File: src/rtl/sisa_pkg.sv
// Shared definitions for the SISA program loader: memory geometry and the
// loader FSM state encoding.
package sisa_pkg;

    localparam int PROG_DEPTH = 16;
    localparam int INSTR_W    = 8;

    typedef enum logic [2:0] {
        ST_IDLE = 3'd0,
        ST_LEN  = 3'd1,
        ST_DATA = 3'd2,
        ST_CSUM = 3'd3,
        ST_DONE = 3'd4,
        ST_ERR  = 3'd5
    } loader_state_e;

endpackage

File: src/rtl/program_ram.sv
// Program storage: synchronous write, asynchronous read, synchronous
// active-low clear of every entry.
module program_ram
    import sisa_pkg::*;
#(
    parameter int DEPTH = PROG_DEPTH,
    parameter int WIDTH = INSTR_W,
    parameter int AW    = $clog2(DEPTH)
) (
    input  logic             clk,
    input  logic             clr_n,
    input  logic             we,
    input  logic [AW-1:0]    waddr,
    input  logic [WIDTH-1:0] wdata,
    input  logic [AW-1:0]    raddr,
    output logic [WIDTH-1:0] rdata
);

    logic [WIDTH-1:0] mem [DEPTH];

    // Clear all entries on reset, otherwise write one entry when enabled.
    always_ff @(posedge clk) begin
        if (!clr_n) begin
            for (int i = 0; i < DEPTH; i++) begin
                mem[i] <= '0;
            end
        end else if (we) begin
            mem[waddr] <= wdata;
        end
    end

    assign rdata = mem[raddr];

endmodule

File: src/rtl/program_loader.sv
// Program loader: receives a frame (length, L instruction bytes, checksum)
// over a valid/ready byte stream, writes it into program RAM and releases
// the CPU only once a frame has passed its checksum.
//
// Handshake: a byte moves only on a cycle where in_valid=1 and in_ready=1.
// in_ready is decoded from the registered state alone (LEN, DATA, CSUM) and
// never looks at in_valid, so the source may hold or drop in_valid freely.
module program_loader
    import sisa_pkg::*;
#(
    parameter int DEPTH = PROG_DEPTH,
    parameter int WIDTH = INSTR_W
) (
    input  logic                     clk,
    input  logic                     reset,
    input  logic                     start,
    input  logic                     in_valid,
    input  logic [WIDTH-1:0]         in_data,
    output logic                     in_ready,
    input  logic [$clog2(DEPTH)-1:0] rd_addr,
    output logic [WIDTH-1:0]         rd_instr,
    output logic                     cpu_hold,
    output logic                     load_done,
    output logic                     load_error,
    output loader_state_e            dbg_state
);

    localparam int               AW      = $clog2(DEPTH);
    localparam logic [WIDTH-1:0] DEPTH_W = WIDTH'(DEPTH);
    localparam logic [WIDTH-1:0] ONE_W   = WIDTH'(1);

    loader_state_e    state_q, state_d;
    logic [WIDTH-1:0] len_q;
    logic [WIDTH-1:0] cnt_q;
    logic [WIDTH-1:0] sum_q;

    logic xfer;
    logic start_go;
    logic len_ld;
    logic data_wr;

    assign xfer = in_valid && in_ready;

    // State register; reset abandons any frame in progress.
    always_ff @(posedge clk) begin
        if (!reset) begin
            state_q <= ST_IDLE;
        end else begin
            state_q <= state_d;
        end
    end

    // Next-state decode and per-state strobes.
    always_comb begin
        state_d  = state_q;
        in_ready = 1'b0;
        start_go = 1'b0;
        len_ld   = 1'b0;
        data_wr  = 1'b0;
        unique case (state_q)
            ST_IDLE, ST_DONE, ST_ERR: begin
                if (start) begin
                    start_go = 1'b1;
                    state_d  = ST_LEN;
                end
            end
            ST_LEN: begin
                in_ready = 1'b1;
                if (in_valid) begin
                    if (in_data != '0 && in_data <= DEPTH_W) begin
                        len_ld  = 1'b1;
                        state_d = ST_DATA;
                    end else begin
                        state_d = ST_ERR;
                    end
                end
            end
            ST_DATA: begin
                in_ready = 1'b1;
                if (in_valid) begin
                    data_wr = 1'b1;
                    if (cnt_q == len_q - ONE_W) begin
                        state_d = ST_CSUM;
                    end
                end
            end
            ST_CSUM: begin
                in_ready = 1'b1;
                if (in_valid) begin
                    state_d = (in_data == sum_q) ? ST_DONE : ST_ERR;
                end
            end
            default: begin
                state_d = ST_IDLE;
            end
        endcase
    end

    // Frame datapath: length, write pointer and running checksum.
    always_ff @(posedge clk) begin
        if (!reset) begin
            len_q <= '0;
            cnt_q <= '0;
            sum_q <= '0;
        end else if (start_go) begin
            cnt_q <= '0;
            sum_q <= '0;
        end else if (len_ld) begin
            len_q <= in_data;
        end else if (data_wr) begin
            cnt_q <= cnt_q + ONE_W;
            sum_q <= sum_q + in_data;
        end
    end

    program_ram #(
        .DEPTH (DEPTH),
        .WIDTH (WIDTH),
        .AW    (AW)
    ) u_ram (
        .clk   (clk),
        .clr_n (reset),
        .we    (data_wr && xfer),
        .waddr (cnt_q[AW-1:0]),
        .wdata (in_data),
        .raddr (rd_addr),
        .rdata (rd_instr)
    );

    assign cpu_hold   = (state_q != ST_DONE);
    assign load_done  = (state_q == ST_DONE);
    assign load_error = (state_q == ST_ERR);
    assign dbg_state  = state_q;

endmodule

File: config.mk
export PLATFORM = asap7
export DESIGN_NAME = program_loader
export DESIGN_NICKNAME = d
export VERILOG_FILES = /design/src/rtl/sisa_pkg.sv /design/src/rtl/program_ram.sv /design/src/rtl/program_loader.sv
export SDC_FILE = /design/constraint.sdc
export NUM_CORES = 1
export LEC_CHECK = 0
export ABC_CLOCK_PERIOD_IN_PS = 630
export BUFFER_PORTS_ARGS = -buffer_cell BUFx2_ASAP7_75t_R
export CORE_MARGIN = 2.5
export CORE_UTILIZATION = 35
export CORNER = WC
export CTS_CLUSTER_DIAMETER = 50
export DETAILED_ROUTE_END_ITERATION = 8
export HOLD_SLACK_MARGIN = 8.0
export PLACE_DENSITY = 0.62
export SLEW_MARGIN = 20
export SYNTH_ARGS = -nofsm -noshare
export SYNTH_HDL_FRONTEND = slang
export SYNTH_SLANG_ARGS = --single-unit
export TNS_END_PERCENT = 50
File: constraint.sdc
# times in ps, capacitances in fF
create_clock -name clk -period 630 [get_ports clk]
set_clock_uncertainty 20 [all_clocks]
set_input_delay 126 -clock clk [delete_from_list [all_inputs] [get_ports clk]]
set_output_delay 126 -clock clk [all_outputs]
set_load 5 [all_outputs]
File: asap7_excerpts/config.mk
# Some lines of asap7/config.mk
# A value set with ?= is a default, which the design's own settings replace.
export DONT_USE_CELLS          = *x1p*_ASAP7* *xp*_ASAP7*
export DONT_USE_CELLS          += SDF* ICG*
export IO_PLACER_H             ?= M4
export IO_PLACER_V             ?= M5
export PLACE_DENSITY ?= 0.60
export MIN_ROUTING_LAYER       ?= M2
export MIN_CLK_ROUTING_LAYER   ?= M4
export MAX_ROUTING_LAYER       ?= M7
File: asap7_excerpts/tech.lef
# Some lines of asap7/lef/asap7_tech_1x_201209.lef
LAYER M1
  TYPE ROUTING ;
  DIRECTION VERTICAL ;
  PITCH 0.036 ;
  WIDTH 0.018 ;
END M1
LAYER M2
  TYPE ROUTING ;
  DIRECTION HORIZONTAL ;
  WIDTH 0.018 ;
  PITCH 0.045 0.036 ;
END M2
LAYER M3
  TYPE ROUTING ;
  DIRECTION VERTICAL ;
  PITCH 0.036 ;
  WIDTH 0.018 ;
END M3
LAYER M4
  TYPE ROUTING ;
  DIRECTION HORIZONTAL ;
  PITCH 0.048 ;
  WIDTH 0.024 ;
END M4
LAYER M5
  TYPE ROUTING ;
  DIRECTION VERTICAL ;
  PITCH 0.048 ;
  WIDTH 0.024 ;
END M5
LAYER M6
  TYPE ROUTING ;
  DIRECTION HORIZONTAL ;
  PITCH 0.064 ;
  WIDTH 0.032 ;
END M6
LAYER M7
  TYPE ROUTING ;
  DIRECTION VERTICAL ;
  PITCH 0.064 ;
  WIDTH 0.032 ;
  TYPE ROUTING ;
  DIRECTION VERTICAL ;
END M7
# Some lines of asap7/lef/asap7sc7p5t_28_R_1x_220121a.lef
SITE asap7sc7p5t
  CLASS CORE ;
  SIZE 0.054 BY 0.270 ;
END asap7sc7p5t
File: asap7_excerpts/setRC.tcl
# Some lines of asap7/setRC.tcl
# kohm/um and fF/um, for estimates until the routed wires are extracted.
set_layer_rc -layer M2 -resistance 4.62311E-02 -capacitance 1.84542E-01
set_layer_rc -layer M3 -resistance 3.63251E-02 -capacitance 1.53955E-01
set_layer_rc -layer M4 -resistance 2.03083E-02 -capacitance 1.89434E-01
set_layer_rc -layer M5 -resistance 1.93005E-02 -capacitance 1.71593E-01
set_layer_rc -layer M6 -resistance 1.18619E-02 -capacitance 1.76146E-01
set_layer_rc -layer M7 -resistance 1.25311E-02 -capacitance 1.47030E-01
set_wire_rc -signal -resistance 3.23151E-02 -capacitance 1.73323E-01
set_wire_rc -clock -resistance 5.13971E-02 -capacitance 1.44549E-01
File: asap7_excerpts/cells.lib
/* An excerpt, not the whole library; the values are those that the flow read. Cells: for some kinds
   of gate, the type with the most total area after synthesis of the first run. It also covers part
   of the worst setup path after synthesis of the first run. Some of that path's arcs have their
   delay table, with only the index points near the path's slews and loads. Where several tables fit
   an arc's edges, the slowest sets its delay; tables that set no delay on this path are left out.
   The other tables are samples, cut to their first index points. All files have the units and
   conditions of the first. Other cells, attributes and tables are omitted. */
/* asap7/lib/NLDM/asap7sc7p5t_AO_RVT_SS_nldm_211120.lib.gz */
library (asap7sc7p5t_AO_RVT_SS_nldm_211120) {
  delay_model : table_lookup;
  capacitive_load_unit (1,ff);
  leakage_power_unit : "1pW";
  time_unit : "1ps";
  voltage_unit : "1V";
  nom_temperature : 100;
  nom_voltage : 0.63;
  operating_conditions (PVT_0P63V_100C) {
    process : 1;
    temperature : 100;
    voltage : 0.63;
  }
  lu_table_template (delay_template_7x7_x1) {
    variable_1 : input_net_transition;
    variable_2 : total_output_net_capacitance;
  }
  power_lut_template (power_template_7x7_x1) {
    variable_1 : input_transition_time;
    variable_2 : total_output_net_capacitance;
  }
  cell (AO21x1_ASAP7_75t_R) {
    area : 0.08748;
    leakage_power () {
      value : 1595.57;
    }
    pin (Y) {
      direction : output;
      function : "(A1 * A2) + (B)";
      max_capacitance : 46.08;
      internal_power () {
        related_pin : "B";
        when : "(!A1 * !A2)";
        rise_power (power_template_7x7_x1) {
          index_1 ("5, 10");
          index_2 ("0.72, 1.44");
          values ( \
            "0.0825674, 0.085276", \
            "0.0801757, 0.0829891" \
          );
        }
      }
    }
    pin (A1) {
      direction : input;
      capacitance : 0.514506;
      rise_capacitance : 0.514506;
      fall_capacitance : 0.50706;
    }
    pin (A2) {
      direction : input;
      capacitance : 0.528252;
      rise_capacitance : 0.528014;
      fall_capacitance : 0.528252;
    }
    pin (B) {
      direction : input;
      capacitance : 0.529141;
      rise_capacitance : 0.525341;
      fall_capacitance : 0.529141;
    }
  }
  cell (AO221x1_ASAP7_75t_R) {
    area : 0.1458;
    pin (Y) {
      direction : output;
      function : "(A1 * A2) + (B1 * B2) + (C)";
      max_capacitance : 46.08;
      timing () {
        related_pin : "B2";
        timing_sense : positive_unate;
        timing_type : combinational;
        when : "(A1 * !A2 * B1 * !C)";
        cell_fall (delay_template_7x7_x1) {
          index_1 ("10, 20");
          index_2 ("1.44, 2.88, 5.76");
          values ( \
            "48.7795, 57.8064, 73.4063", \
            "51.0851, 60.1481, 75.7065" \
          );
        }
      }
    }
    pin (A1) {
      direction : input;
      capacitance : 0.437155;
      rise_capacitance : 0.434319;
      fall_capacitance : 0.437155;
    }
    pin (A2) {
      direction : input;
      capacitance : 0.404668;
      rise_capacitance : 0.403759;
      fall_capacitance : 0.404668;
    }
    pin (B1) {
      direction : input;
      capacitance : 0.483656;
      rise_capacitance : 0.483545;
      fall_capacitance : 0.483656;
    }
    pin (B2) {
      direction : input;
      capacitance : 0.451061;
      rise_capacitance : 0.451061;
      fall_capacitance : 0.44697;
    }
    pin (C) {
      direction : input;
      capacitance : 0.447895;
      rise_capacitance : 0.443705;
      fall_capacitance : 0.447895;
    }
  }
}
/* asap7/lib/NLDM/asap7sc7p5t_INVBUF_RVT_SS_nldm_220122.lib.gz */
library (asap7sc7p5t_INVBUF_RVT_SS_nldm_211120) {
  lu_table_template (delay_template_7x7_x1) {
    variable_1 : input_net_transition;
    variable_2 : total_output_net_capacitance;
  }
  cell (BUFx2_ASAP7_75t_R) {
    area : 0.0729;
    pin (Y) {
      direction : output;
      function : "A";
      max_capacitance : 92.16;
      timing () {
        related_pin : "A";
        timing_sense : positive_unate;
        timing_type : combinational;
        cell_fall (delay_template_7x7_x1) {
          index_1 ("5, 10, 20, 40");
          index_2 ("2.88, 5.76, 11.52");
          values ( \
            "32.3373, 40.2369, 54.6986", \
            "33.9744, 41.8852, 56.3616", \
            "37.607, 45.5072, 60.0092", \
            "44.6455, 52.5143, 66.8659" \
          );
        }
      }
    }
    pin (A) {
      direction : input;
      capacitance : 0.5065;
      rise_capacitance : 0.5065;
      fall_capacitance : 0.506375;
    }
  }
}
/* asap7/lib/NLDM/asap7sc7p5t_SEQ_RVT_SS_nldm_220123.lib */
library (asap7sc7p5t_SEQ_RVT_SS_nldm_220123) {
  power_lut_template (passive_power_template_7x1) {
    variable_1 : input_transition_time;
  }
  cell (DFFHQNx1_ASAP7_75t_R) {
    area : 0.2916;
    leakage_power () {
      value : 3148.24;
    }
    pin (QN) {
      direction : output;
      function : "IQN";
      max_capacitance : 46.08;
    }
    pin (CLK) {
      direction : input;
      capacitance : 0.446638;
      rise_capacitance : 0.446567;
      fall_capacitance : 0.446638;
      internal_power () {
        when : "(!D * !QN)";
        fall_power (passive_power_template_7x1) {
          index_1 ("5, 10, 20");
          values ( \
            "0.451302, 0.449199, 0.445102" \
          );
        }
      }
    }
    pin (D) {
      direction : input;
      capacitance : 0.524726;
      rise_capacitance : 0.524726;
      fall_capacitance : 0.518657;
    }
    ff (IQN,IQNN) {
      clocked_on : "CLK";
      next_state : "!D";
    }
  }
}
/* asap7/lib/NLDM/asap7sc7p5t_SIMPLE_RVT_SS_nldm_211120.lib.gz */
library (asap7sc7p5t_SIMPLE_RVT_SS_nldm_211120) {
  lu_table_template (delay_template_7x7_x1) {
    variable_1 : input_net_transition;
    variable_2 : total_output_net_capacitance;
  }
  cell (AND3x1_ASAP7_75t_R) {
    area : 0.08748;
    leakage_power () {
      value : 1507.8;
    }
    pin (Y) {
      direction : output;
      function : "(A * B * C)";
      max_capacitance : 46.08;
      timing () {
        related_pin : "B";
        timing_sense : positive_unate;
        timing_type : combinational;
        cell_fall (delay_template_7x7_x1) {
          index_1 ("20, 40, 80");
          index_2 ("0.72, 1.44");
          values ( \
            "26.694, 30.712", \
            "32.9208, 37.0478", \
            "41.2088, 45.5253" \
          );
        }
      }
    }
    pin (A) {
      direction : input;
      capacitance : 0.548668;
      rise_capacitance : 0.547046;
      fall_capacitance : 0.548668;
    }
    pin (B) {
      direction : input;
      capacitance : 0.511133;
      rise_capacitance : 0.511133;
      fall_capacitance : 0.501984;
    }
    pin (C) {
      direction : input;
      capacitance : 0.510343;
      rise_capacitance : 0.510343;
      fall_capacitance : 0.499426;
    }
  }
  cell (MAJx2_ASAP7_75t_R) {
    area : 0.13122;
    pin (Y) {
      direction : output;
      function : "(A * B) + (A * C) + (B * C)";
      max_capacitance : 92.16;
      timing () {
        related_pin : "C";
        timing_sense : positive_unate;
        timing_type : combinational;
        when : "(!A * B)";
        cell_fall (delay_template_7x7_x1) {
          index_1 ("10, 20, 40");
          index_2 ("1.44, 2.88, 5.76");
          values ( \
            "42.5983, 48.054, 56.9269", \
            "45.5792, 51.0205, 59.9099", \
            "50.9122, 56.3438, 65.2047" \
          );
        }
      }
    }
    pin (A) {
      direction : input;
      capacitance : 0.55588;
      rise_capacitance : 0.555594;
      fall_capacitance : 0.55588;
    }
    pin (B) {
      direction : input;
      capacitance : 1.04623;
      rise_capacitance : 1.03783;
      fall_capacitance : 1.04623;
    }
    pin (C) {
      direction : input;
      capacitance : 0.882621;
      rise_capacitance : 0.882621;
      fall_capacitance : 0.880914;
    }
  }
  cell (OR3x1_ASAP7_75t_R) {
    area : 0.08748;
    pin (Y) {
      direction : output;
      function : "(A) + (B) + (C)";
      max_capacitance : 46.08;
      timing () {
        related_pin : "C";
        timing_sense : positive_unate;
        timing_type : combinational;
        cell_fall (delay_template_7x7_x1) {
          index_1 ("5, 10, 20");
          index_2 ("0.72, 1.44");
          values ( \
            "43.1336, 48.6578", \
            "44.2832, 49.8127", \
            "46.2898, 51.8108" \
          );
        }
      }
    }
    pin (A) {
      direction : input;
      capacitance : 0.549179;
      rise_capacitance : 0.549179;
      fall_capacitance : 0.548439;
    }
    pin (B) {
      direction : input;
      capacitance : 0.510903;
      rise_capacitance : 0.504309;
      fall_capacitance : 0.510903;
    }
    pin (C) {
      direction : input;
      capacitance : 0.511424;
      rise_capacitance : 0.50249;
      fall_capacitance : 0.511424;
    }
  }
  cell (XNOR2x2_ASAP7_75t_R) {
    area : 0.16038;
    pin (Y) {
      direction : output;
      function : "(A * B) + (!A * !B)";
      max_capacitance : 92.16;
      timing () {
        related_pin : "B";
        timing_sense : negative_unate;
        timing_type : combinational;
        when : "!A";
        cell_rise (delay_template_7x7_x1) {
          index_1 ("5, 10, 20, 40");
          index_2 ("1.44, 2.88");
          values ( \
            "42.586, 47.8199", \
            "43.8185, 49.056", \
            "46.7809, 52.0103", \
            "52.4053, 57.6436" \
          );
        }
      }
    }
    pin (A) {
      direction : input;
      capacitance : 0.902191;
      rise_capacitance : 0.901377;
      fall_capacitance : 0.902191;
    }
    pin (B) {
      direction : input;
      capacitance : 0.858791;
      rise_capacitance : 0.858791;
      fall_capacitance : 0.773648;
    }
  }
}
Yosys cells after proc, flatten, opt, wreduce, memory -nomap -nowiden
Memory sizes are Yosys's and may differ from the RTL's.
Index checks and enable logic that the tools add are counted.
{"block": "op_classes", "n_shift": 0, "order_cmp": 1, "addsub": 3, "n_div": 0, "n_mux": 23, "bitwise_logic": 3, "eq_ne": 13, "multipliers": 0, "n_reduce_logical": 12}
{"cell": "$mux 3", "n": 6}
{"cell": "$eq 8x8->1", "n": 2}
{"cell": "$mux 1", "n": 14}
{"cell": "$pmux 3 s4", "n": 1}
{"cell": "$ne 2x2->1 const B", "n": 5}
{"cell": "$add 8x1->8 const B", "n": 1}
{"cell": "$add 8x8->8", "n": 1}
{"cell": "$le 8x5->1 const B", "n": 1}
{"cell": "$mux 8", "n": 1}
{"cell": "$reduce_bool 8->1", "n": 1}
{"cell": "$reduce_or 8->1", "n": 1}
{"cell": "$sub 8x1->8 const B", "n": 1}
{"cell": "$eq 3x2->1 const B", "n": 2}
{"cell": "$eq 3x3->1 const B", "n": 2}
{"cell": "$reduce_or 3->1", "n": 2}
{"cell": "$reduce_and 5->1", "n": 1}
{"cell": "$mux 4", "n": 1}
{"cell": "$reduce_and 2->1", "n": 2}
{"cell": "$eq 3x1->1 const B", "n": 1}
{"cell": "$logic_and 1x1->1", "n": 3}
{"cell": "$logic_not 3->1", "n": 1}
{"cell": "$ne 3x3->1 const B", "n": 1}
{"cell": "$not 1->1", "n": 3}
{"cell": "$reduce_or 2->1", "n": 1}
{"block": "totals", "memories": 1, "latch_bits": 0, "ram_bits": 128, "romBits": 0, "regBits": 27, "input_bits": 16, "wordCells": 60}
{"name": "u_ram.mem", "words": 16, "width": 8, "rd": 1, "rd_ports_with_merged_regs": 0, "wr": 16, "line": "program_ram.sv:19", "rtl": "logic [WIDTH-1:0] mem [DEPTH];"}

Longest topological paths before layout
Gate-level depths: netlist of the first run.
{"block": "logic_depth", "word_depth": 10, "mapped_depth": 11}

Modules after synthesis
From an unflattened synthesis of the first run, not the netlist that was laid out.
{"block": "hier_totals", "hier_cells": 1016, "hier_area_um2": 122.370}
{"mod": "program_ram", "seq_area_each_um2": 37.325, "instances": 1, "area_each_um2": 92.437, "cells_per_inst": 767}
{"mod": "program_loader", "seq_area_each_um2": 7.873, "instances": 1, "area_each_um2": 29.933, "cells_per_inst": 249}

Worst setup path before layout of the first run
OpenSTA, ideal clock, no wires.
{"block": "synth_path", "path_type": "input to register", "start": "in in_data[0]", "end": "reg sum_q[6]", "n_path_buf": 2, "setup_slack_ps": 25.5, "required_ps": 581.8, "t_arrival_ps": 556.3, "setup_ps": 28.2, "path_stages": 11, "cell_sequence": "BUFx2 BUFx2 AND2x2 FAx1 INVx1 MAJx2 AO221x1 AND3x1 OR3x1 XNOR2x2 AND2x2"}
{"block": "synth_via", "elab_chain_len": 7, "elab_cells_between_ends": 9}
{"item": "start: declaration", "line": "program_loader.sv:18", "rtl": "input logic [WIDTH-1:0] in_data,"}
{"item": "$le 8x5->1 or $reduce_bool 8->1 (tied branches)", "line": "program_loader.sv:70", "rtl": "if (in_data != '0 && in_data <= DEPTH_W) begin"}
{"item": "$logic_and 1x1->1", "line": "program_loader.sv:70"}
{"item": "$mux 1", "line": "program_loader.sv:70"}
{"item": "$mux 1", "line": "program_loader.sv:69", "rtl": "if (in_valid) begin"}
{"item": "$mux 1", "line": "program_loader.sv:60", "rtl": "unique case (state_q)"}
{"item": "$not 1->1 (no line)"}
{"item": "$reduce_and 2->1 (no line)"}
{"item": "end signal: assignment", "line": "program_loader.sv:112", "rtl": "sum_q <= sum_q + in_data;"}
{"item": "end: declaration", "line": "program_loader.sv:35", "rtl": "logic [WIDTH-1:0] sum_q;"}
Several ways; a longest one is shown, not always the timed one.
A chain may end at the register's enable or synchronous reset.

Final worst setup path of the first run
{"block": "layout_path", "start": "in rd_addr[0]", "end": "out rd_instr[2]"}
{"block": "layout_via", "elab_chain_len": 1}
{"item": "start: declaration", "line": "program_loader.sv:20", "rtl": "input logic [$clog2(DEPTH)-1:0] rd_addr,"}
{"item": "$mem_v2 16x8"}
{"item": "end: declaration", "line": "program_loader.sv:21", "rtl": "output logic [WIDTH-1:0] rd_instr,"}
No other way between the ends.

The excerpt's cells in the synthesized netlist of the first run
{"lib_cell": "DFFHQNx1", "n": 155, "area_um2": 45.198}
{"lib_cell": "AO21x1", "n": 157, "area_um2": 13.734}
{"lib_cell": "AND3x1", "n": 151, "area_um2": 13.209}
{"lib_cell": "BUFx2", "n": 69, "area_um2": 5.030}
{"lib_cell": "OR3x1", "n": 29, "area_um2": 2.537}
{"lib_cell": "XNOR2x2", "n": 15, "area_um2": 2.406}
{"lib_cell": "AO221x1", "n": 3, "area_um2": 0.437}
{"lib_cell": "MAJx2", "n": 3, "area_um2": 0.394}
{"lib_cell": "types not in the excerpt (30)", "n": 460, "area_um2": 38.462}
{"lib_cell": "total", "n": 1042, "area_um2": 121.408}

Slew, load and delay along the worst setup path after synthesis of the first run
OpenSTA, ideal clock, no wires.
{"block": "synth_launch", "path_type": "input to register", "port_arrival_ps": 126.0}
{"lib_cell": "BUFx2", "arc": "A to Y", "edges": "fall to fall", "input_transition_ps": 0.0, "fanout": 10, "output_load_fF": 4.88, "cell_delay_ps": 36.2, "out_arrival_ps": 162.2}
{"lib_cell": "BUFx2", "arc": "A to Y", "edges": "fall to fall", "input_transition_ps": 31.3, "fanout": 10, "output_load_fF": 5.00, "cell_delay_ps": 47.4, "out_arrival_ps": 209.6}
{"lib_cell": "AND2x2", "arc": "A to Y", "edges": "fall to fall", "input_transition_ps": 32.0, "fanout": 1, "output_load_fF": 1.40, "cell_delay_ps": 39.2, "out_arrival_ps": 248.8}
{"lib_cell": "FAx1", "arc": "CI to CON", "edges": "fall to rise", "input_transition_ps": 15.5, "fanout": 2, "output_load_fF": 1.48, "cell_delay_ps": 40.8, "out_arrival_ps": 289.6}
{"lib_cell": "INVx1", "arc": "A to Y", "edges": "rise to fall", "input_transition_ps": 75.7, "fanout": 1, "output_load_fF": 0.88, "cell_delay_ps": 25.3, "out_arrival_ps": 314.9}
{"lib_cell": "MAJx2", "arc": "C to Y", "edges": "fall to fall", "input_transition_ps": 26.8, "fanout": 2, "output_load_fF": 1.33, "cell_delay_ps": 47.0, "out_arrival_ps": 361.9}
{"lib_cell": "AO221x1", "arc": "B2 to Y", "edges": "fall to fall", "input_transition_ps": 18.5, "fanout": 2, "output_load_fF": 1.53, "cell_delay_ps": 51.3, "out_arrival_ps": 413.2}
{"lib_cell": "AND3x1", "arc": "B to Y", "edges": "fall to fall", "input_transition_ps": 27.3, "fanout": 1, "output_load_fF": 0.51, "cell_delay_ps": 27.8, "out_arrival_ps": 441.0}
{"lib_cell": "OR3x1", "arc": "C to Y", "edges": "fall to fall", "input_transition_ps": 11.1, "fanout": 1, "output_load_fF": 0.77, "cell_delay_ps": 44.9, "out_arrival_ps": 485.9}
{"lib_cell": "XNOR2x2", "arc": "B to Y", "edges": "fall to rise", "input_transition_ps": 19.6, "fanout": 1, "output_load_fF": 0.49, "cell_delay_ps": 43.2, "out_arrival_ps": 529.1}
{"lib_cell": "AND2x2", "arc": "B to Y", "edges": "rise to rise", "input_transition_ps": 13.8, "fanout": 1, "output_load_fF": 0.52, "cell_delay_ps": 27.3, "out_arrival_ps": 556.3}
{"block": "synth_path_end", "t_arrival_ps": 556.3, "required_ps": 581.9, "setup_slack_ps": 25.5}

==> report_table.html, run 1 <==
<table>
<tr><th>Metric</th><th>Value</th></tr>
<tr><th colspan="2">Drt</th></tr>
<tr><td>Post-route antenna net violation count</td><td>0</td></tr>
<tr><td>Vias</td><td>a little under 9000</td></tr>
<tr><td>Final wirelength</td><td>between 2 and 3 mm</td></tr>
<tr><td>Wire length per cell</td><td>between 2 and 2.5 µm</td></tr>
<tr><td>Remaining routing DRC violations</td><td>0</td></tr>
<tr><td>First-iteration detailed-routing DRC count</td><td>292</td></tr>
<tr><td>First-pass iteration count of the detailed router</td><td>6</td></tr>
<tr><td>Via density per instance</td><td>roughly 7.5</td></tr>
<tr><th colspan="2">Clock tree</th></tr>
<tr><td>Clock transition at path regs</td><td>about 26 ps</td></tr>
<tr><td>Count of clock tree sinks</td><td>about 160</td></tr>
<tr><td>CTS tree</td><td>done</td></tr>
<tr><td>Number of cells upsized or downsized after cts</td><td>0</td></tr>
<tr><td>Clock tree root buffer cell</td><td>BUFx4_ASAP7_75t_R</td></tr>
<tr><td>Number of hold buffers added after cts</td><td>0</td></tr>
<tr><td>Clock buffer count from CTS</td><td>17</td></tr>
<tr><td>Clock insertion delay at the later pin of the skew report</td><td>approximately 120 ps</td></tr>
<tr><td>H-tree levels</td><td>4</td></tr>
<tr><td># Post-CTS Setup Buffers</td><td>0</td></tr>
<tr><td>Longest Clk Path Bufs</td><td>2</td></tr>
<tr><th colspan="2">Placed design</th></tr>
<tr><td>Post-placement worst setup slack</td><td>about 24 ps</td></tr>
<tr><td>GPL Wtd Cong</td><td>around 0.57</td></tr>
<tr><td>I/O Buffers</td><td>30</td></tr>
<tr><td>Total half-perimeter wirelength after legalization and detailed placement</td><td>1.88 mm</td></tr>
<tr><th colspan="2">Floorplan</th></tr>
<tr><td>Floorplan row count</td><td>roughly 70</td></tr>
<tr><td>Die outline area</td><td>558 µm²</td></tr>
<tr><td>Core box area</td><td>about 340 µm²</td></tr>
<tr><td>Height of the die</td><td>between 20 and 25 µm</td></tr>
<tr><td>Width of the die</td><td>around 24 µm</td></tr>
<tr><td>Effective utilization at floorplan</td><td>0.356</td></tr>
<tr><td>I/O pin count</td><td>31</td></tr>
<tr><th colspan="2">STA</th></tr>
<tr><td>Final setup violation count</td><td>0</td></tr>
<tr><td>Setup repair after global routing missed its margin</td><td>no</td></tr>
<tr><td>Final period demand of the worst path</td><td>609 ps</td></tr>
<tr><td>Fmax</td><td>1.64 GHz</td></tr>
<tr><td>Worst hold slack</td><td>28.8 ps</td></tr>
<tr><td>Number of pins exceeding their max-slew limit in the final report</td><td>0</td></tr>
<tr><td>Final setup TNS</td><td>0 ps</td></tr>
<tr><td>Relative slew slack</td><td>0.263</td></tr>
<tr><td>Fin worst setup slack</td><td>21.0 ps</td></tr>
<tr><td>Final worst-path cycle share</td><td>0.967</td></tr>
<tr><td>Worst-Margin Slew</td><td>approximately 240 ps</td></tr>
<tr><td>Count of final hold-check violations</td><td>0</td></tr>
<tr><th colspan="2">Yosys</th></tr>
<tr><td>Net count after synthesis</td><td>1059</td></tr>
<tr><td>Average cell area after synthesis</td><td>between 0.1 and 0.15 µm²</td></tr>
<tr><td>Top post-synthesis cells by area</td><td>DFFHQNx1_ASAP7_75t_R (37%), AO21x1_ASAP7_75t_R (11%), AND3x1_ASAP7_75t_R (11%)</td></tr>
<tr><td>Top-area cell type share of the netlist area</td><td>0.372</td></tr>
<tr><td>Number of synthesized register bits</td><td>roughly 160</td></tr>
<tr><td>Synth cell count leaders</td><td>INVx1_ASAP7_75t_R (158), AO21x1_ASAP7_75t_R (157), DFFHQNx1_ASAP7_75t_R (155), AND3x1_ASAP7_75t_R (151), NAND2x1_ASAP7_75t_R (93)</td></tr>
<tr><td>Total standard cell area after synthesis</td><td>around 120 µm²</td></tr>
<tr><td>Synth area leader</td><td>DFFHQNx1_ASAP7_75t_R</td></tr>
<tr><td>Number of warning messages in the yosys log</td><td>1</td></tr>
<tr><td>Most frequently used flop master after synthesis</td><td>DFFHQNx1_ASAP7_75t_R</td></tr>
<tr><td>Async set-reset flop share out of synthesis</td><td>0</td></tr>
<tr><td>Count leader, synth</td><td>INVx1_ASAP7_75t_R</td></tr>
<tr><td>Post-synthesis cell type count</td><td>38</td></tr>
<tr><td>Sequential fraction of the synthesis area</td><td>0.372</td></tr>
<tr><td>Post-Synthesis Cells</td><td>between 1000 and 1500</td></tr>
<tr><th colspan="2">GRT</th></tr>
<tr><td>Wire length of the first global-routing pass</td><td>~4.2 mm</td></tr>
<tr><td>Total gr overflow</td><td>0</td></tr>
<tr><td>Maximum number of pins on one net before global-route repair</td><td>96</td></tr>
<tr><td>Via count of the first global-routing pass</td><td>slightly below 8000</td></tr>
<tr><td>Aggregate global-route resource usage</td><td>0.0581</td></tr>
<tr><th colspan="2">Job</th></tr>
<tr><td>Max-capacitance violation count</td><td>0</td></tr>
<tr><th colspan="2">Outcome</th></tr>
<tr><td>Outcome</td><td>finished, final reports clean</td></tr>
<tr><th colspan="2">Setup path</th></tr>
<tr><td>Endpoint arrival time on the critical path</td><td>roughly 460 ps</td></tr>
<tr><td>Path type of the worst setup path</td><td>primary input to output port</td></tr>
<tr><td>Required time of the worst setup path</td><td>484 ps</td></tr>
<tr><td>Crit path max fanout</td><td>13</td></tr>
<tr><td>Crit path launch type</td><td>primary input</td></tr>
<tr><td>CP endpoint kind</td><td>output port</td></tr>
<tr><th colspan="2">Power and ir drop</th></tr>
<tr><td>Power per Cell Area</td><td>slightly above 4000 nW/µm²</td></tr>
<tr><td>Worst VDD drop</td><td>around 2300 µV</td></tr>
<tr><td>Leak</td><td>1650 nW</td></tr>
<tr><th colspan="2">Cells and area</th></tr>
<tr><td>Fill cells</td><td>between 1500 and 2000</td></tr>
<tr><td>Ant diodes</td><td>0</td></tr>
<tr><td>Net count reported at finish</td><td>between 1000 and 1500</td></tr>
<tr><td>Area growth from synthesis to layout</td><td>6.92%</td></tr>
<tr><td>Ratio of cells with drive above 1 in the final layout</td><td>0.223</td></tr>
<tr><th colspan="2">Hold path</th></tr>
<tr><td>HP Class</td><td>primary input to flop</td></tr>
</table>
per-layer routing:
metal	up-vias	GRT usage	wire length, µm
M2	4835	0.152	1240
M6	0	0	0
M5	0	0.0100	32
M4	24	0.0182	263
M7	-	0	0
M3	474	0.102	1220
M1	3477	-	-
cells in the final DEF (no fill, tap or decap), types with 13 or more instances in the layout:
| master | count |
|---|---|
| INVx1_ASAP7_75t_R | 158 |
| AO21x1_ASAP7_75t_R | 157 |
| DFFHQNx1_ASAP7_75t_R | 155 |
| AND3x1_ASAP7_75t_R | 151 |
| NAND2x1_ASAP7_75t_R | 93 |
| OA211x2_ASAP7_75t_R | 66 |
| BUFx2_ASAP7_75t_R | 46 |
| AND2x2_ASAP7_75t_R | 30 |
| OR3x1_ASAP7_75t_R | 29 |
| OA21x2_ASAP7_75t_R | 17 |
| BUFx10_ASAP7_75t_R | 17 |
| NOR2x1_ASAP7_75t_R | 16 |
| XNOR2x2_ASAP7_75t_R | 15 |
| OAI21x1_ASAP7_75t_R | 13 |
worst max-delay path: stages:
cell and delay [ps]:
BUFx4_ASAP7_75t_R 44, BUFx2_ASAP7_75t_R 64, NAND2x1_ASAP7_75t_R 21, OA211x2_ASAP7_75t_R 58, OA21x2_ASAP7_75t_R 37, AO21x1_ASAP7_75t_R 33
AO21x1_ASAP7_75t_R 32, BUFx2_ASAP7_75t_R 43
logic make-up (layout without fill, tap and decap cells):
family	after synthesis	after routing	share of synthesized area
simple gates	343	343	0.252
flops	155	155	0.372
fa+ha+maj	4	4	0.00492
buf+inv	244	248	0.114
xor+xnor	20	20	0.0265
compound gates	276	276	0.230
area by class of cell:
cell class	count	area (µm²)	area share
multi-input cells	643	62.3	0.480
inverters	160	7.03	0.0541
clock inverters	13	2.95	0.0227
repair buffers	56	4.71	0.0363
well taps	136	3.97	0.0306
flip-flops and latches	155	45.2	0.348
clock buffers	19	3.65	0.0281
state kept, by name, summed over array words and instances (netlist names):
register	cells
u_ram.mem	128
cnt_q	8
len_q	8
sum_q	8
dbg_state	3
final timing paths:
check	depth (start not counted)	end	slack, ps	start
max	8	rd_instr[2]	21	rd_addr[0]
min	2	dbg_state[2]	29	reset
max reg2reg	7	u_ram.mem[0][1]	75	dbg_state[1]
min reg2reg	1	len_q[7]	64	len_q[7]
power breakdown:
group / internal (mW) / total (mW) / switching (mW)
registers: 0.235 / 0.239 / 0.00304
logic: 0.0311 / 0.0772 / 0.0450
clock network: 0.106 / 0.211 / 0.105
total: 0.373 / 0.527 / 0.153
metrics by stage:
stage | power, mW | utilization | instance area, µm² | std cells
after CTS | 0.529 | 0.381 | 130 | 1182
after floorplan | 0.312 | - | 121 | 1042
after detailed placement | 0.324 | 0.361 | 123 | 1150
final | 0.527 | 0.381 | 130 | 1182
after global routing | 0.541 | 0.381 | 130 | 1182
after global placement | 0.324 | 0.361 | 123 | 1150
No activity file was read; power rests on OpenSTA's default activity.
==> run 2, diff against run 1 <==
--- a/config.mk
+++ b/config.mk
@@ -5,7 +5,8 @@
 export SDC_FILE = /design/constraint.sdc
 export NUM_CORES = 1
 export LEC_CHECK = 0
-export ABC_CLOCK_PERIOD_IN_PS = 630
+export ABC_AREA = 1
+export ABC_CLOCK_PERIOD_IN_PS = 540
 export BUFFER_PORTS_ARGS = -buffer_cell BUFx2_ASAP7_75t_R
 export CORE_MARGIN = 2.5
 export CORE_UTILIZATION = 35
@@ -13,7 +14,7 @@
 export CTS_CLUSTER_DIAMETER = 50
 export DETAILED_ROUTE_END_ITERATION = 8
 export HOLD_SLACK_MARGIN = 8.0
-export PLACE_DENSITY = 0.62
+export PLACE_DENSITY = 0.64
 export SLEW_MARGIN = 20
 export SYNTH_ARGS = -nofsm -noshare
 export SYNTH_HDL_FRONTEND = slang
==> constraint.sdc (replaced) <==
# times in ps, capacitances in fF
create_clock -name clk -period 540 [get_ports clk]
set_clock_uncertainty 20 [all_clocks]
set_input_delay 108 -clock clk [delete_from_list [all_inputs] [get_ports clk]]
set_output_delay 108 -clock clk [all_outputs]
set_load 5 [all_outputs]
==> run 2 against run 1 <==
  * The flow now finishes with violations (negative setup slack)
  * Die area is 1.2% lower
  * Wire length is 5.3% lower
  * Cell count is 5.8% lower
  * Sequential share of layout area is 0.22 points higher
  * Synthesized cell count is 8.8% lower
==> report_table.html, run 2 <==
<table>
<tr><th>Metric</th><th>Value</th></tr>
<tr><th colspan="2">Outcome</th></tr>
<tr><td>Outcome</td><td>finished with violations</td></tr>
<tr><td>Violations in the final reports</td><td>negative setup slack</td></tr>
<tr><th colspan="2">Setup path</th></tr>
<tr><td>Critical Path Max Stage Delay</td><td>91 ps (+28 ps)</td></tr>
<tr><td>Top cell by count, worst path</td><td>AO21x1_ASAP7_75t_R</td></tr>
<tr><td>CP endpoint kind</td><td>output port</td></tr>
<tr><td>Crit path max fanout</td><td>2 (-11)</td></tr>
<tr><td>Path type of the worst setup path</td><td>flop to output port</td></tr>
<tr><td>Crit path launch type</td><td>flop</td></tr>
<tr><td>Cell class contributing the biggest share of worst-path delay</td><td>compound AO/OA/AOI/OAI gates</td></tr>
<tr><td>Critical path, cell by cell</td><td>AO21x1, AO21x1, AND3x1, NOR2x1, AO32x1, BUFx3</td></tr>
<tr><td>Buffers &amp; Inverters on Critical Path</td><td>1 (-2)</td></tr>
<tr><td>Required time of the worst setup path</td><td>412 ps (-72 ps)</td></tr>
<tr><td>Slowest stage cell, crit path</td><td>DFFHQNx1_ASAP7_75t_R</td></tr>
<tr><td>Endpoint arrival time on the critical path</td><td>425 ps (-38 ps)</td></tr>
<tr><th colspan="2">Drt</th></tr>
<tr><td>First-iteration detailed-routing DRC count</td><td>109 (-63%)</td></tr>
<tr><td>Final wirelength</td><td>2.61 mm (-5.3%)</td></tr>
<tr><td>Via density per instance</td><td>7.31 (-1.9%)</td></tr>
<tr><td>Wire length per cell</td><td>2.34 µm (+0.53%)</td></tr>
<tr><td>First-pass iteration count of the detailed router</td><td>4 (-2)</td></tr>
<tr><td>M4 layer wire length in the routed design</td><td>254 µm (-3.4%)</td></tr>
<tr><td>Wire length on M2</td><td>1.12 mm (-9.7%)</td></tr>
<tr><td>Post-route antenna net violation count</td><td>0 (unchanged)</td></tr>
<tr><td>Wire length on M3</td><td>1.21 mm (-0.41%)</td></tr>
<tr><td>Vias</td><td>8140 (-7.6%)</td></tr>
<tr><td>Remaining routing DRC violations</td><td>0 (unchanged)</td></tr>
<tr><th colspan="2">Hold path</th></tr>
<tr><td>HP Class</td><td>primary input to flop</td></tr>
<tr><th colspan="2">Yosys</th></tr>
<tr><td>Post-Synthesis Cells</td><td>950 (-8.8%)</td></tr>
<tr><td>Post-synthesis cell type count</td><td>40 (+5.3%)</td></tr>
<tr><td>Top-area cell type share of the netlist area</td><td>0.378 (+0.00586)</td></tr>
<tr><td>Synth area leader</td><td>DFFHQNx1_ASAP7_75t_R</td></tr>
<tr><td>Synth cell count leaders</td><td>INVx1_ASAP7_75t_R (175), DFFHQNx1_ASAP7_75t_R (155), OA21x2_ASAP7_75t_R (108), AO22x2_ASAP7_75t_R (104), BUFx2_ASAP7_75t_R (68)</td></tr>
<tr><td>Count leader, synth</td><td>INVx1_ASAP7_75t_R</td></tr>
<tr><td>Average cell area after synthesis</td><td>0.126 µm² (+8.0%)</td></tr>
<tr><td>Net count after synthesis</td><td>967 (-8.7%)</td></tr>
<tr><td>Top post-synthesis cells by area</td><td>DFFHQNx1_ASAP7_75t_R (38%), AO22x2_ASAP7_75t_R (13%), OA21x2_ASAP7_75t_R (9.2%)</td></tr>
<tr><td>Total standard cell area after synthesis</td><td>120 µm² (-1.5%)</td></tr>
<tr><td>Async set-reset flop share out of synthesis</td><td>0 (unchanged)</td></tr>
<tr><td>Number of warning messages in the yosys log</td><td>1 (unchanged)</td></tr>
<tr><td>Sequential fraction of the synthesis area</td><td>0.378 (+0.00586)</td></tr>
<tr><td>Most frequently used flop master after synthesis</td><td>DFFHQNx1_ASAP7_75t_R</td></tr>
<tr><td>Number of synthesized register bits</td><td>155 (unchanged)</td></tr>
<tr><th colspan="2">Cells and area</th></tr>
<tr><td>Ant diodes</td><td>0 (unchanged)</td></tr>
<tr><td>Post-route cell area</td><td>129 µm² (-0.63%)</td></tr>
<tr><td>Largest register by flop count</td><td>u_ram.mem</td></tr>
<tr><td>Area growth from synthesis to layout</td><td>7.92%</td></tr>
<tr><td>Commonest non-fill, non-tap cell in the layout</td><td>INVx1_ASAP7_75t_R</td></tr>
<tr><td>Net count reported at finish</td><td>986 (-6.1%)</td></tr>
<tr><td>Number of flip-flops in the largest register</td><td>128 (unchanged)</td></tr>
<tr><td>Commonest cells after routing, fill and taps aside</td><td>INVx1_ASAP7_75t_R (173), DFFHQNx1_ASAP7_75t_R (155), OA21x2_ASAP7_75t_R (108), AO22x2_ASAP7_75t_R (104), AO21x1_ASAP7_75t_R (61)</td></tr>
<tr><td>Ratio of cells with drive above 1 in the final layout</td><td>0.409 (+0.186)</td></tr>
<tr><th colspan="2">GRT</th></tr>
<tr><td>Aggregate global-route resource usage</td><td>0.0562 (-0.00195)</td></tr>
<tr><td>Maximum number of pins on one net before global-route repair</td><td>33 (-66%)</td></tr>
<tr><td>Via count of the first global-routing pass</td><td>7281 (-6.0%)</td></tr>
<tr><td>Wire length of the first global-routing pass</td><td>3.99 mm (-4.2%)</td></tr>
<tr><td>Total gr overflow</td><td>0 (unchanged)</td></tr>
<tr><th colspan="2">Placed design</th></tr>
<tr><td>Cell area after placement</td><td>122 µm² (-0.82%)</td></tr>
<tr><td>Post-placement worst setup slack</td><td>-19.5 ps (-43.7 ps)</td></tr>
<tr><td>Total half-perimeter wirelength after legalization and detailed placement</td><td>1.88 mm (+0.30%)</td></tr>
<tr><td>I/O Buffers</td><td>30 (unchanged)</td></tr>
<tr><td>GPL Wtd Cong</td><td>0.558 (-1.6%)</td></tr>
<tr><th colspan="2">Floorplan</th></tr>
<tr><td>I/O pin count</td><td>31 (unchanged)</td></tr>
<tr><td>Die outline area</td><td>551 µm² (-1.2%)</td></tr>
<tr><td>Width of the die</td><td>23.5 µm (-0.61%)</td></tr>
<tr><td>Effective utilization at floorplan</td><td>0.359 (+0.00284)</td></tr>
<tr><td>Core box area</td><td>333 µm² (-2.3%)</td></tr>
<tr><td>Floorplan row count</td><td>67 (-1.5%)</td></tr>
<tr><td>Height of the die</td><td>23.5 µm (-0.61%)</td></tr>
<tr><th colspan="2">Clock tree</th></tr>
<tr><td>H-tree levels</td><td>4 (unchanged)</td></tr>
<tr><td>Clock tree root buffer cell</td><td>BUFx4_ASAP7_75t_R</td></tr>
<tr><td>Count of clock tree sinks</td><td>155 (unchanged)</td></tr>
<tr><td>CTS tree</td><td>done</td></tr>
<tr><td>Number of hold buffers added after cts</td><td>0 (unchanged)</td></tr>
<tr><td>Clock insertion delay at the later pin of the skew report</td><td>124 ps (about the same)</td></tr>
<tr><td>Clock transition at path regs</td><td>26 ps (about the same)</td></tr>
<tr><td>Longest Clk Path Bufs</td><td>2 (unchanged)</td></tr>
<tr><td>Clock buffer count from CTS</td><td>17 (unchanged)</td></tr>
<tr><th colspan="2">STA</th></tr>
<tr><td>Final setup violation count</td><td>8 (+8)</td></tr>
<tr><td>Final worst-path cycle share</td><td>1.02</td></tr>
<tr><td>Worst-Margin Slew</td><td>135 ps (-101 ps)</td></tr>
<tr><td>Fmax</td><td>between 1.5 and 2 GHz</td></tr>
<tr><td>Count of final hold-check violations</td><td>0 (unchanged)</td></tr>
<tr><td>Worst hold slack</td><td>27.2 ps (-1.66 ps)</td></tr>
<tr><td>Fin worst setup slack</td><td>-13.3 ps (-34.3 ps)</td></tr>
<tr><td>Final setup TNS</td><td>-60.5 ps (-60.5 ps)</td></tr>
<tr><td>Setup repair after global routing missed its margin</td><td>yes</td></tr>
<tr><td>Final period demand of the worst path</td><td>553 ps</td></tr>
<tr><td>Relative slew slack</td><td>0.578 (+0.316)</td></tr>
<tr><td>Number of pins exceeding their max-slew limit in the final report</td><td>0 (unchanged)</td></tr>
<tr><th colspan="2">Power and ir drop</th></tr>
<tr><td>Power per Cell Area</td><td>4690 nW/µm² (+16%)</td></tr>
<tr><td>Worst VDD drop</td><td>2120 µV (-8.4%)</td></tr>
<tr><td>Leak</td><td>1680 nW (+1.6%)</td></tr>
<tr><th colspan="2">Job</th></tr>
<tr><td>Max-capacitance violation count</td><td>0 (unchanged)</td></tr>
</table>
[run 2: cell types whose count changed after synthesis, sizes merged, moves of 30 or more]
| cell | change |
|---|---|
| AND3 | -124 |
| OA21 | +91 |
| NAND2 | -61 |
| OA211 | -59 |
| AO22 | +111 |
| INV | +30 |
| AO21 | -96 |
[run 2: through the flow]
| stage | utilization | total power [mW] | instances |
|---|---|---|---|
| 2_1_floorplan | - | 0.337 | 950 |
| 3_3_place_gp | 0.367 | 0.349 | 1071 |
| 3_5_place_dp | 0.367 | 0.350 | 1071 |
| 4_1_cts | 0.387 | 0.607 | 1112 |
| 5_1_grt | 0.387 | 0.618 | 1113 |
| 6_report | 0.387 | 0.605 | 1113 |
[run 2: where the power goes]
group | switching (mW) | internal [mW] | total (mW)
clock network | 0.106 | 0.158 | 0.264
registers | 0.000919 | 0.269 | 0.270
logic | 0.0404 | 0.0289 | 0.0705
[run 2: cells by family after synthesis]
| group | after synthesis | share of synthesized area |
|---|---|---|
| flops | 155 | 0.378 |
| fa+ha+maj | 2 | 0.00281 |
| compound gates | 346 | 0.337 |
| buf+inv | 270 | 0.128 |
| xor+xnor | 17 | 0.0228 |
| simple gates | 160 | 0.131 |
[run 2: worst register-to-register path, delay by kind of cell (launching register included)]
family / cells / stage delay, ps
simple gates: 5 / 298
buf+inv: 1 / 25
flops: 1 / 104
compound gates: 1 / 54
[run 2: area by class of cell]
cell class	count	area (µm²)
fillers	1593	204
multi-input cells	525	59.0
flip-flops and latches	155	45.2
inverters	190	8.73
repair buffers	80	6.62
clock buffers	22	4.96
well taps	134	3.91
clock inverters	7	0.598
[run 2: per-layer routing]
layer / share of wire / GRT usage
M7: 0 / 0
M6: 0 / 0
M5: 0.0069 / 0.00701
M4: 0.097 / 0.0208
M3: 0.46 / 0.107
M2: 0.43 / 0.137
[run 2: final timing paths]
check,from,end,slack (ps),cells past startpoint
setup reg to reg,dbg_state[1],u_ram.mem[3][1],31,7
hold reg to reg,u_ram.mem[14][1],u_ram.mem[14][1],75,2
hold / removal,in_data[0],u_ram.mem[6][0],27,2
setup / recovery,u_ram.mem[12][6],rd_instr[6],-13,6
[run 2: repair_timing]
item | 4_1_cts | 5_1_grt
setup buffers | 12 | 1
setup endpoints to repair | 8 | 8
gates resized for setup | 11 | 1
pin swaps | 9 | 4
